## config.mk

```make
export PLATFORM = ihp-sg13g2
export DESIGN_NAME = dmem_ctrl
export DESIGN_NICKNAME = d
export VERILOG_FILES = /design/src/rtl/dmem_pkg.sv /design/src/rtl/dmem_load_align.sv /design/src/rtl/dmem_ctrl.sv
export SDC_FILE = /design/constraint.sdc
export NUM_CORES = 1
export LEC_CHECK = 0
export BUFFER_PORTS_ARGS = -buffer_cell sg13g2_buf_2
export CORE_MARGIN = 22
export CORE_UTILIZATION = 34
export DETAILED_ROUTE_END_ITERATION = 8
export GPL_ROUTABILITY_DRIVEN = 0
export HOLD_SLACK_MARGIN = 0.05
export PLACE_DENSITY = 0.74
export REMOVE_ABC_BUFFERS = 1
export SYNTH_ARGS = -nofsm -noshare
export SYNTH_HDL_FRONTEND = slang
export SYNTH_HIERARCHICAL = 1
export SYNTH_SLANG_ARGS = --single-unit
```

## constraint.sdc

```tcl
create_clock -name clk -period 1.2 [get_ports clk]
set_input_delay 0.06 -clock clk [delete_from_list [all_inputs] [get_ports clk]]
set_output_delay 0.06 -clock clk [all_outputs]
set_load 0.01 [all_outputs]
```

## src/rtl/dmem_pkg.sv

```systemverilog
// Shared encodings for the data-memory controller: RISC-V load/store funct3 codes,
// response ownership and the registered load-response record.
package dmem_pkg;

    localparam logic [2:0] F3_B  = 3'b000;
    localparam logic [2:0] F3_H  = 3'b001;
    localparam logic [2:0] F3_W  = 3'b010;
    localparam logic [2:0] F3_BU = 3'b100;
    localparam logic [2:0] F3_HU = 3'b101;

    typedef enum logic [1:0] {
        OWN_NONE = 2'd0,
        OWN_CORE = 2'd1,
        OWN_EXT  = 2'd2
    } owner_e;

    typedef struct packed {
        logic       valid;
        owner_e     owner;
        logic [2:0] funct3;
        logic [1:0] off;
    } resp_t;

    // Unknown funct3 codes are rejected the same way as a misaligned address.
    function automatic logic misaligned_access(input logic [2:0] funct3, input logic [1:0] off);
        logic bad;
        case (funct3)
            F3_B, F3_BU: bad = 1'b0;
            F3_H, F3_HU: bad = off[0];
            F3_W:        bad = (off != 2'b00);
            default:     bad = 1'b1;
        endcase
        return bad;
    endfunction

endpackage

```

## src/rtl/dmem_load_align.sv

```systemverilog
// Right-aligns the addressed byte/half/word of a memory word and sign- or
// zero-extends it according to the load funct3.
module dmem_load_align
    import dmem_pkg::*;
(
    input  logic [31:0] word,
    input  logic [1:0]  off,
    input  logic [2:0]  funct3,
    output logic [31:0] data
);

    logic [31:0] shifted;

    always_comb begin
        shifted = word >> {off, 3'b000};
        data    = shifted;
        case (funct3)
            F3_B:    data = {{24{shifted[7]}}, shifted[7:0]};
            F3_BU:   data = {24'd0, shifted[7:0]};
            F3_H:    data = {{16{shifted[15]}}, shifted[15:0]};
            F3_HU:   data = {16'd0, shifted[15:0]};
            default: data = shifted;
        endcase
    end

endmodule

```

## src/rtl/dmem_ctrl.sv

```systemverilog
// Arbitrates the single-port data memory between the core load/store path and an
// external port, generates lane masks/data and returns aligned load data one cycle later.
module dmem_ctrl
    import dmem_pkg::*;
#(
    parameter int DEPTH      = 256,
    parameter int STARVE_MAX = 4
) (
    input  logic        clk,
    input  logic        rst_n,
    input  logic        core_req,
    input  logic        core_we,
    input  logic [31:0] core_addr,
    input  logic [31:0] core_wdata,
    input  logic [2:0]  core_funct3,
    output logic        core_gnt,
    output logic        core_stall,
    output logic        core_rvalid,
    output logic [31:0] core_rdata,
    output logic        core_misalign,
    input  logic        ext_req,
    input  logic        ext_we,
    input  logic [31:0] ext_addr,
    input  logic [31:0] ext_wdata,
    input  logic [3:0]  ext_be,
    output logic        ext_gnt,
    output logic        ext_rvalid,
    output logic [31:0] ext_rdata,
    output logic [31:0] mem_addrL,
    output logic [31:0] mem_addrS,
    output logic [31:0] mem_data_wr,
    output logic        mem_wr_E,
    output logic        mem_cs_E,
    output logic [3:0]  mem_mask,
    input  logic [31:0] mem_data_rd
);

    localparam int IW = $clog2(DEPTH);
    localparam int SW = $clog2(STARVE_MAX + 1);
    localparam logic [SW-1:0] STARVE_LIMIT = SW'(STARVE_MAX);

    logic [SW-1:0] starve_reg, starve_next;
    resp_t         resp_reg, resp_next;

    logic          core_sel, ext_sel, misalign, core_issue, issue, issue_we;
    logic [1:0]    off;
    logic [IW-1:0] core_idx, ext_idx, idx;
    logic [3:0]    core_mask;
    logic [31:0]   core_data, aligned_rdata;
    logic          unused_addr_bits;

    assign off              = core_addr[1:0];
    assign core_idx         = core_addr[2 +: IW];
    assign ext_idx          = ext_addr[IW-1:0];
    assign unused_addr_bits = ^{core_addr[31:IW+2], ext_addr[31:IW]};
    assign misalign         = misaligned_access(core_funct3, off);

    // Core has priority until ext has been denied STARVE_MAX cycles in a row.
    assign core_sel      = core_req && (!ext_req || (starve_reg != STARVE_LIMIT));
    assign ext_sel       = ext_req && !core_sel;
    assign core_gnt      = core_sel;
    assign ext_gnt       = ext_sel;
    assign core_stall    = core_req && !core_sel;
    assign core_misalign = core_sel && misalign;
    assign core_issue    = core_sel && !misalign;
    assign issue         = core_issue || ext_sel;

    always_comb begin
        core_mask = 4'b1111;
        core_data = core_wdata;
        case (core_funct3[1:0])
            2'b00: begin
                core_mask = 4'b0001 << off;
                core_data = {4{core_wdata[7:0]}};
            end
            2'b01: begin
                core_mask = 4'b0011 << off;
                core_data = {2{core_wdata[15:0]}};
            end
            default: ;
        endcase
    end

    always_comb begin
        mem_cs_E    = 1'b1;
        mem_wr_E    = 1'b0;
        mem_mask    = 4'b0000;
        mem_addrL   = '0;
        mem_addrS   = '0;
        mem_data_wr = '0;
        idx         = '0;
        issue_we    = 1'b0;
        if (core_issue) begin
            idx      = core_idx;
            issue_we = core_we;
        end else if (ext_sel) begin
            idx      = ext_idx;
            issue_we = ext_we;
        end
        if (issue) begin
            mem_cs_E = 1'b0;
            mem_wr_E = issue_we;
            if (issue_we) begin
                mem_addrS   = 32'(idx);
                mem_mask    = core_issue ? core_mask : ext_be;
                mem_data_wr = core_issue ? core_data : ext_wdata;
            end else begin
                mem_addrL = 32'(idx);
            end
        end
    end

    always_comb begin
        starve_next = starve_reg;
        if (!ext_req || ext_sel) begin
            starve_next = '0;
        end else if (starve_reg != STARVE_LIMIT) begin
            starve_next = starve_reg + SW'(1);
        end
    end

    // Load context is captured at issue so the aligner sees it alongside the read word.
    always_comb begin
        resp_next = '0;
        if (issue && !issue_we) begin
            resp_next.valid  = 1'b1;
            resp_next.owner  = core_issue ? OWN_CORE : OWN_EXT;
            resp_next.funct3 = core_funct3;
            resp_next.off    = off;
        end
    end

    always_ff @(posedge clk or negedge rst_n) begin
        if (!rst_n) begin
            starve_reg <= '0;
            resp_reg   <= '0;
        end else begin
            starve_reg <= starve_next;
            resp_reg   <= resp_next;
        end
    end

    dmem_load_align u_load_align (
        .word   (mem_data_rd),
        .off    (resp_reg.off),
        .funct3 (resp_reg.funct3),
        .data   (aligned_rdata)
    );

    assign core_rvalid = resp_reg.valid && (resp_reg.owner == OWN_CORE);
    assign ext_rvalid  = resp_reg.valid && (resp_reg.owner == OWN_EXT);
    assign core_rdata  = core_rvalid ? aligned_rdata : '0;
    assign ext_rdata   = ext_rvalid ? mem_data_rd : '0;

endmodule

```

==> results of run 1 <==
==> per-layer routing <==
layer,GRT usage [%],vias up
Metal2,22.68,1948
Metal4,0,0
Metal5,0,-
Metal1,-,2210
Metal3,17.26,124
==> final timing paths <==
path / slack (ns) / start / to
worst max register to register: 0.23 / starve_reg[2] / resp_reg[0]
worst max-delay path: -0.12 / resp_reg[0] / core_rdata[22]
min in group asynchronous: 0.08 / rst_n / starve_reg[1]
worst min-delay path: 0.06 / core_funct3[2] / resp_reg[4]
max in group asynchronous: 0.86 / rst_n / resp_reg[4]
worst min register to register: 0.41 / starve_reg[2] / starve_reg[2]
==> layout make-up <==
cell class | count | area, sq um
clock buffer | 3 | 43.55
clock inverter | 1 | 5.443
fill | 877 | 6258
inverter | 31 | 168.7
multi-input combinational | 382 | 3836
sequential | 11 | 542.5
tie | 48 | 348.4
timing repair buffer | 343 | 3603
==> critical path: cells and delay by family, from the launching register on <==
kind,cells,cell delay (ns)
buf+inv,3,0.31
flops,1,0.21
simple gates,1,0.09
mux,2,0.30
compound gates,2,0.19
==> report_power, final <==
group	switching [uW]	internal [uW]	total [uW]
registers	7.11	514	522
logic	485	486	971
clock network	70.8	94.1	165
==> Yosys cell counts, types with 2 or more instances <==
| master | n | area (sq um) |
|---|---|---|
| and3_1 | 2 | 25.40 |
| nor3_1 | 3 | 27.22 |
| nor2b_1 | 41 | 372.0 |
| nand2_2 | 9 | 97.98 |
| a21o_1 | 5 | 63.50 |
| nand3_1 | 24 | 217.7 |
| buf_2 | 8 | 72.58 |
| a21oi_1 | 46 | 417.3 |
| a22oi_1 | 10 | 108.5 |
| a221oi_1 | 3 | 43.55 |
| inv_1 | 31 | 168.7 |
| nor2_1 | 35 | 254.0 |
| nand2b_1 | 10 | 90.72 |
| buf_1 | 78 | 566.1 |
| mux2_1 | 27 | 489.9 |
| dfrbpq_1 | 11 | 538.9 |
| o21ai_1 | 64 | 580.6 |
| and2_1 | 68 | 616.9 |
| nand2_1 | 30 | 217.7 |
==> metrics by stage <==
step	cells	util, %	total power (uW)	worst slack, ns	TNS [ns]
after global placement	800	52.27	1332	0.01205	0
after floorplan	472	-	916.5	-0.7963	-33.44
after CTS	814	55.16	1580	-0.1248	-2.558
after detailed placement	800	52.27	1355	-0.03803	-0.2405
after global routing	819	57.73	1750	-0.2119	-7.579
final	819	57.73	1658	-0.1213	-2.190
==> kinds of logic after synthesis <==
kind of cell / count (synthesis) / share of synthesized area, %
mux: 27 / 9.599
other cells: 1 / 0.1422
compound gates: 128 / 23.78
buf+inv: 119 / 16.99
simple gates: 225 / 38.36
xor+xnor: 2 / 0.5688
flops: 11 / 10.56
==> what timing repair did <==
item	in CTS	in global routing
gates resized for setup	50	54
setup buffers	10	5
endpoints found under the hold margin	0	0
pin swaps	33	16
setup endpoints to repair	83	85
cloned	0	0
==> impl_metrics.py, run 1 <==
metrics = {
    "floorplan": {
        "die_h_um": 166.5,
        "num_rows": 32,
        "start_util_pct": 34.47,
        "die-area_sq_mm": 0.02773,
        "dieWidth_um": 166.5,
        "core-area_sq_mm": 0.01481,
        "nWellTaps": 0,
        "num_io_pins": 345,
    },
    "global_routing": {
        "grt_pass1_vias": 4228,
        "antenna_found_initial": 0,
        "grt_max_degree": 9,
        "grt-ovfl-total": 0,
        "grt_use_total_pct": 9.843,
        "grt_pass1_wl_mm": 30.97,
    },
    "routing": {
        "drc": 0,
        "wl_metal2_mm": 10.46,
        "wl_per_cell_um": 27.11,
        "vias_per_cell": 5.228,
        "wirelength_mm": 22.20,
        "drt_iter0_drc": 292,
        "top_layer_used": "Metal4",
        "metal3_length_mm": 11.06,
        "first_pass_iters": 4,
        "vias": 4282,
        "wl_metal4_um": 682,
        "ant_nets": 0,
    },
    "sta": {
        "setup_violations": 44,
        "slew_headroom_pct": 91.06,
        "fin_ws_ns": -0.1213,
        "drv_slew": 0,
        "rsz0062_at_grt": "true",
        "max_freq_ghz": 0.7568,
        "drv_fanout": 0,
        "worst_pin_slew_ns": 0.2241,
        "final_hold_viol_count": 0,
        "fin_hold_ws_ns": 0.05939,
        "post-route-period-util_pct": 110.1,
        "min_period_ns": 1.321,
        "skew_ns": 0.001829,
    },
    "cells_and_area": {
        "syn2layout_area_growth_pct": 67.47,
        "final_cell_area_sq_mm": 0.008548,
        "layout_common_cells": "buf_2 (261), and2_1 (67), o21ai_1 (64)",
        "nNetsFinal": 993,
        "final_common_cell": "buf_2",
        "num_antenna_cells": 0,
        "largest_register_ffs": 8,
        "drive_above_1_share_pct": 42.86,
    },
    "worst_setup_path": {
        "critPathCaptureType": "output pin",
        "crit_chain": "mux2_1 > mux2_1 > a221oi_1 > buf_2 > buf_8 > o21ai_1 > and2_1 > buf_2",
        "required_ns": 1.14,
        "path_class": "reg -> out",
        "crit_slowest_cell": "dfrbpq_2",
        "startpoint_type": "flip-flop",
        "crit_arrival_ns": 1.26,
        "cp_max_fo": 8,
        "slowest_delay_ns": 0.21,
        "ff2ff_path_depth": 5,
    },
    "clocking": {
        "clock_path_buffers": 2,
        "clk_latency_ns": 0.17,
        "cts.sinks": 11,
        "cts_root_buf": "buf_4",
        "cts_tree": "built",
        "hold_buffers": 0,
        "cts_buffers": 3,
        "cts_max_level": 1,
        "path_clk_slew_ns": 0.04,
    },
    "hold_path": {
        "hp-class": "in -> reg",
        "worstHoldPathCells": 2,
    },
    "yosys": {
        "synth_cell_types": 27,
        "ys_seq_area_share_pct": 10.56,
        "netlist_instances": 513,
        "ys_seq_elements": 11,
        "avgSynthCellArea_sq_um": 9.949,
        "ys_warn_count": 4,
        "synth_ff_type": "dfrbpq_1",
        "netlist_area_sq_mm": 0.005104,
    },
    "place": {
        "port_buffers": 250,
        "placed_cell_area_sq_mm": 0.007738,
        "dpl.hpwl_mm": 19.34,
    },
    "job": {
        "drv_cap": 0,
    },
    "run_status": {
        "violations": "setup timing",
        "outcome": "finished with violations",
    },
    "pwr": {
        "worst_ir_drop_vdd_v": 0.001635,
        "leakage_uw": 0.4615,
        "pwr_density_cell_mw_per_mm2": 194.0,
    },
}
(Power assumes the default switching activity.)
==> run 2, diff against run 1 <==
- CORE_UTILIZATION: 34 -> 39
- PLACE_DENSITY: 0.74 -> 0.83
==> run 2 against run 1 <==
The run still ends with setup timing unresolved. Worst setup slack got worse by 0.037 ns. Clock-buffer cell count did not move. Final cell count did not move. Cell area down 0.66%. Sequential power hardly changed. Power down 0.36%. Sequential share of layout area barely moved.
==> impl_metrics.py, run 2 (synthesized netlist as in run 1, its figures left out) <==
metrics = {
    "worst_setup_path": {
        "timing.critical_path.mode_cell": "buf_2",
        "slowest_delay_ns": 0.23,
        "crit_slowest_cell": "a221oi_1",
        "cp.depth": 8,
        "crit_chain": "nor2b_2 > buf_2 > a221oi_1 > nand2_2 > buf_8 > buf_16 > o21ai_1 > buf_2",
        "startpoint_type": "flip-flop",
        "ff2ff_path_depth": 7,
        "critPathTopFamily": "buffers and inverters",
        "crit_arrival_ns": 1.30,
        "cp_max_fo": 8,
        "critPathCaptureType": "output pin",
        "crit_buf_inv": 4,
        "required_ns": 1.14,
        "path_class": "reg -> out",
    },
    "floorplan": {
        "die-area_sq_mm": 0.02509,
        "num_rows": 30,
        "dieWidth_um": 158.4,
        "nWellTaps": 0,
        "num_io_pins": 345,
        "die_h_um": 158.4,
        "start_util_pct": 39.40,
        "core-area_sq_mm": 0.01295,
    },
    "routing": {
        "vias_per_cell": 5.404,
        "wl_metal4_mm": 1.252,
        "wirelength_mm": 22.46,
        "wl_per_cell_um": 27.42,
        "wl_metal2_mm": 10.56,
        "top_layer_used": "Metal5",
        "ant_nets": 0,
        "vias": 4426,
        "drt_iter0_drc": 348,
        "metal3_length_mm": 10.59,
        "drc": 0,
        "first_pass_iters": 4,
    },
    "sta": {
        "skew_ns": 0.001964,
        "drv_fanout": 0,
        "setup_violations": 77,
        "fin_ws_ns": -0.1582,
        "max_freq_ghz": 0.7363,
        "tns_ns": -7.620,
        "drv_slew": 0,
        "min_period_ns": 1.358,
        "rsz0062_at_grt": "true",
        "post-route-period-util_pct": 113.2,
        "final_hold_viol_count": 0,
        "slew_headroom_pct": 90.61,
        "fin_hold_ws_ns": 0.05550,
        "worst_pin_slew_ns": 0.2355,
    },
    "hold_path": {
        "hp-class": "in -> reg",
        "worstHoldPathCells": 2,
    },
    "pwr": {
        "total_power_uw": 1652,
        "pwr_density_cell_mw_per_mm2": 194.6,
        "worst_ir_drop_vdd_v": 0.001441,
        "leakage_uw": 0.3504,
    },
    "global_routing": {
        "grt_use_total_pct": 11.38,
        "grt_max_degree": 9,
        "grt_pass1_vias": 4307,
        "antenna_found_initial": 0,
        "grt-ovfl-total": 0,
        "grt_pass1_wl_mm": 32.40,
    },
    "cells_and_area": {
        "final_common_cell": "buf_2",
        "layout_common_cells": "buf_2 (268), and2_1 (67), o21ai_1 (64)",
        "nNetsFinal": 993,
        "final_core_util_pct": 65.55,
        "final_cells": 819,
        "syn2layout_area_growth_pct": 66.37,
        "drive_above_1_share_pct": 43.22,
        "largest_register_ffs": 8,
        "num_antenna_cells": 0,
    },
    "run_status": {
        "violations": "setup timing",
        "outcome": "finished with violations",
    },
    "place": {
        "dpl.hpwl_mm": 19.01,
        "dp_cells": 802,
        "port_buffers": 250,
    },
    "clocking": {
        "cts_root_buf": "buf_4",
        "cts.sinks": 11,
        "cts_tree": "built",
        "clk_latency_ns": 0.17,
        "clock_path_buffers": 2,
        "cts_max_level": 1,
        "cts_buffers": 3,
        "path_clk_slew_ns": 0.04,
    },
    "job": {
        "drv_cap": 0,
    },
}
run 2: cell types whose count changed in the layout (fill, tap and decap cells not counted), moves of 3 or more:
cell	change
a21oi_1	-7
a21oi_2	+7
buf_1	+3
buf_2	+7
buf_4	-4
buf_8	-7
run 2: layout make-up:
type                    count  area, sq um
fillers                   702         4463
multi-input cells         382         3872
inverters                  31        168.7
clock inverters             1        5.443
tie cells                  48        348.4
clock buffers               3        43.55
repair buffers            343         3511
flip-flops and latches     11        542.5
run 2: timing repair:
item,in CTS,in global routing
hold buffers,0,0
cloned,0,0
hold endpoints to repair,0,0
gates resized for setup,89,21
pin swaps,30,5
setup buffers,11,3
setup endpoints to repair,83,90
run 2: routing by layer:
metal,vias up,track usage [%]
Metal5,-,0
Metal4,6,0.1439
Metal3,224,18.65
Metal2,1985,27.82
Metal1,2211,-
run 2: power by group:
group,switching (uW),internal [uW]
Combinational,492,472
Sequential,6.67,514
Clock,72.4,94.2
run 2: path summary, 6_finish.rpt:
| check | startpoint | to | slack [ns] |
|---|---|---|---|
| setup reg to reg | starve_reg[2] | resp_reg[0] | 0 |
| min in group asynchronous | rst_n | starve_reg[2] | 0.08 |
| hold reg to reg | starve_reg[0] | starve_reg[0] | 0.42 |
| hold / removal | core_funct3[2] | resp_reg[4] | 0.06 |
| max in group asynchronous | rst_n | resp_reg[0] | 0.85 |
| setup / recovery | starve_reg[2] | mem_data_wr[16] | -0.16 |
run 2: per-stage QoR:
| step | area (sq um) | setup WS [ns] |
|---|---|---|
| global route | 8491 | -0.2151 |
| global placement | 7664 | 0.01553 |
| detailed placement | 7664 | -0.06822 |
| finish | 8491 | -0.1582 |
| floorplan | 4746 | -0.7963 |
| CTS | 8363 | -0.1392 |
run 2: worst reg2reg max path, stage delays in order, from the launching register on:
cell and delay (ns):
dfrbpq_2 0.19, nor2b_2 0.09, buf_2 0.08, a221oi_1 0.23, buf_2 0.15, buf_2 0.08, a22oi_1 0.13, nor2b_1 0.11
==> run 3, diff against run 2 <==
- RECOVER_POWER: not set -> 50
- REMOVE_ABC_BUFFERS: 1 -> not set
==> run 3 against run 2 <==
The run still ends with setup timing unresolved. Clock power about the same. Sequential share of layout area decreased by 0.12 points. Largest power group unchanged. Register-to-register slack barely moved. Sequential power barely moved. Die area stayed put. Cell area rose by 2.0%. Highest routed layer unchanged. Via count rose by 4.4%. Maximum frequency decreased by 1.6%. Hold slack improved by 0.020 ns. Non-clock buffer count increased by 13.
==> impl_metrics.py, run 3 (synthesized netlist as in run 1, its figures left out) <==
metrics = {
    "run_status": {
        "outcome": "finished with violations",
        "violations": "setup timing",
    },
    "routing": {
        "wl_metal2_mm": 11.61,
        "vias": 4619,
        "drt_iter0_drc": 360,
        "ant_nets": 0,
        "wl_metal4_mm": 1.234,
        "wl_per_cell_um": 27.46,
        "wirelength_mm": 22.85,
        "vias_per_cell": 5.552,
        "metal3_length_mm": 9.918,
        "drc": 0,
        "first_pass_iters": 5,
    },
    "floorplan": {
        "die_h_um": 158.4,
        "start_util_pct": 39.40,
        "num_io_pins": 345,
        "core-area_sq_mm": 0.01295,
        "dieWidth_um": 158.4,
        "num_rows": 30,
        "nWellTaps": 0,
        "die-area_sq_mm": 0.02509,
    },
    "pwr": {
        "p_sw_share_pct": 34.63,
        "pwr_density_cell_mw_per_mm2": 194.9,
        "power_frac_comb_pct": 59.2,
        "worst_ir_drop_vdd_v": 0.003489,
        "power_frac_clock_pct": 9.9,
        "p_sw_uw": 584.4,
        "internal_power_uw": 1103,
        "seq_power_share_pct": 30.9,
        "leakage_uw": 0.3418,
    },
    "cells_and_area": {
        "final.fill_count": 705,
        "syn2layout_area_growth_pct": 69.68,
        "multi_input_area_sq_mm": 0.003896,
        "final_core_util_pct": 66.85,
        "num_antenna_cells": 0,
        "largest_register_ffs": 8,
        "register_area_sq_um": 542.5,
        "final_common_cell": "buf_2",
        "drive_above_1_share_pct": 43.87,
        "layout_common_cells": "buf_2 (264), and2_1 (67), o21ai_1 (64)",
        "final_cells": 832,
        "nNetsFinal": 1006,
    },
    "clocking": {
        "clock_path_buffers": 2,
        "cts_tree": "built",
        "cts_max_level": 1,
        "cts_root_buf": "buf_4",
        "path_clk_slew_ns": 0.04,
        "clk_latency_ns": 0.17,
        "cts.sinks": 11,
        "cts_buffers": 3,
    },
    "place": {
        "dp_cells": 796,
        "preCtsSetupSlack_ns": -0.03290,
        "dpl.hpwl_mm": 19.09,
        "port_buffers": 250,
    },
    "job": {
        "drv_cap": 0,
    },
    "sta": {
        "setup_violations": 84,
        "tns_ns": -9.349,
        "post-route-period-util_pct": 115.1,
        "min_period_ns": 1.381,
        "rsz0062_at_grt": "true",
        "worst_pin_slew_ns": 0.2367,
        "final_hold_viol_count": 0,
        "skew_ns": 0.003191,
        "drv_slew": 0,
        "max_freq_ghz": 0.7242,
        "fin_ws_ns": -0.1808,
        "fin_hold_ws_ns": 0.07548,
        "slew_headroom_pct": 90.56,
        "drv_fanout": 0,
    },
    "worst_setup_path": {
        "required_ns": 1.14,
        "cp_max_fo": 6,
        "path_class": "reg -> out",
        "crit_arrival_ns": 1.32,
        "critPathCaptureType": "output pin",
        "startpoint_type": "flip-flop",
    },
    "global_routing": {
        "antenna_found_initial": 0,
        "grt_pass1_wl_mm": 32.20,
        "grt_use_total_pct": 11.30,
        "grt_max_degree": 9,
        "grt_pass1_vias": 4294,
        "grt-ovfl-total": 0,
    },
    "hold_path": {
        "hp-class": "in -> reg",
    },
}
run 3: routing by layer:
metal   up-vias  global-route usage (%)  part of all wire, %
Metal1     2238                       -                    -
Metal2     2137                   29.06                   51
Metal3      226                   17.42                   43
Metal4       18                  0.1259                  5.4
Metal5        -                       0                 0.35
run 3: layout make-up:
| cell class | count | area share, % |
|---|---|---|
| flip-flops and latches | 11 | 6.264 |
| tie cells | 48 | 4.023 |
| repair buffers | 356 | 42.22 |
| multi-input cells | 382 | 44.98 |
| inverters | 31 | 1.948 |
| clock buffers | 3 | 0.5028 |
| clock inverters | 1 | 0.06285 |
run 3: power by group through the flow:
stage | Combinational, uW | Sequential, uW | Clock [uW]
floorplan | 472 | 525 | 0
global placement | 779 | 525 | 0
detailed placement | 803 | 525 | 0
CTS | 909 | 521 | 170
global route | 1070 | 521 | 183
finish | 999 | 521 | 167
run 3: worst max-delay path: stages (launching register included):
cell and delay, ns:
dfrbpq_1 0.18, nor2b_1 0.14, buf_2 0.10, a21o_2 0.15, buf_2 0.11, buf_8 0.08
buf_1 0.09, nand3_1 0.12, a21oi_2 0.09, buf_2 0.09
run 3: path summary, 6_finish.rpt:
check | startpoint | endpoint | depth (start not counted) | slack, ns
max in group asynchronous | rst_n | resp_reg[3] | 2 | 0.80
worst max-delay path | starve_reg[2] | mem_addrS[6] | 9 | -0.18
min in group asynchronous | rst_n | starve_reg[2] | 1 | 0.12
worst max register to register | starve_reg[2] | resp_reg[2] | 9 | 0.01
worst min register to register | starve_reg[0] | starve_reg[0] | 2 | 0.41
worst min-delay path | ext_req | starve_reg[0] | 3 | 0.08
run 3: metrics by stage:
step           total power (uW)  instance area [sq um]
2_1_floorplan             996.8                   5445
3_3_place_gp               1304                   7593
3_5_place_dp               1328                   7593
4_1_cts                    1600                   8294
5_1_grt                    1776                   8660
6_report                   1688                   8660
run 3: what timing repair did:
| action | in CTS | in global routing |
|---|---|---|
| resized for setup | 98 | 39 |
| setup buffers | 12 | 23 |
| endpoints found under the hold margin | 1 | 0 |
| hold buffers | 1 | 0 |
| cloned | 0 | 0 |
| pin swaps | 23 | 35 |
| setup endpoints to repair | 84 | 90 |
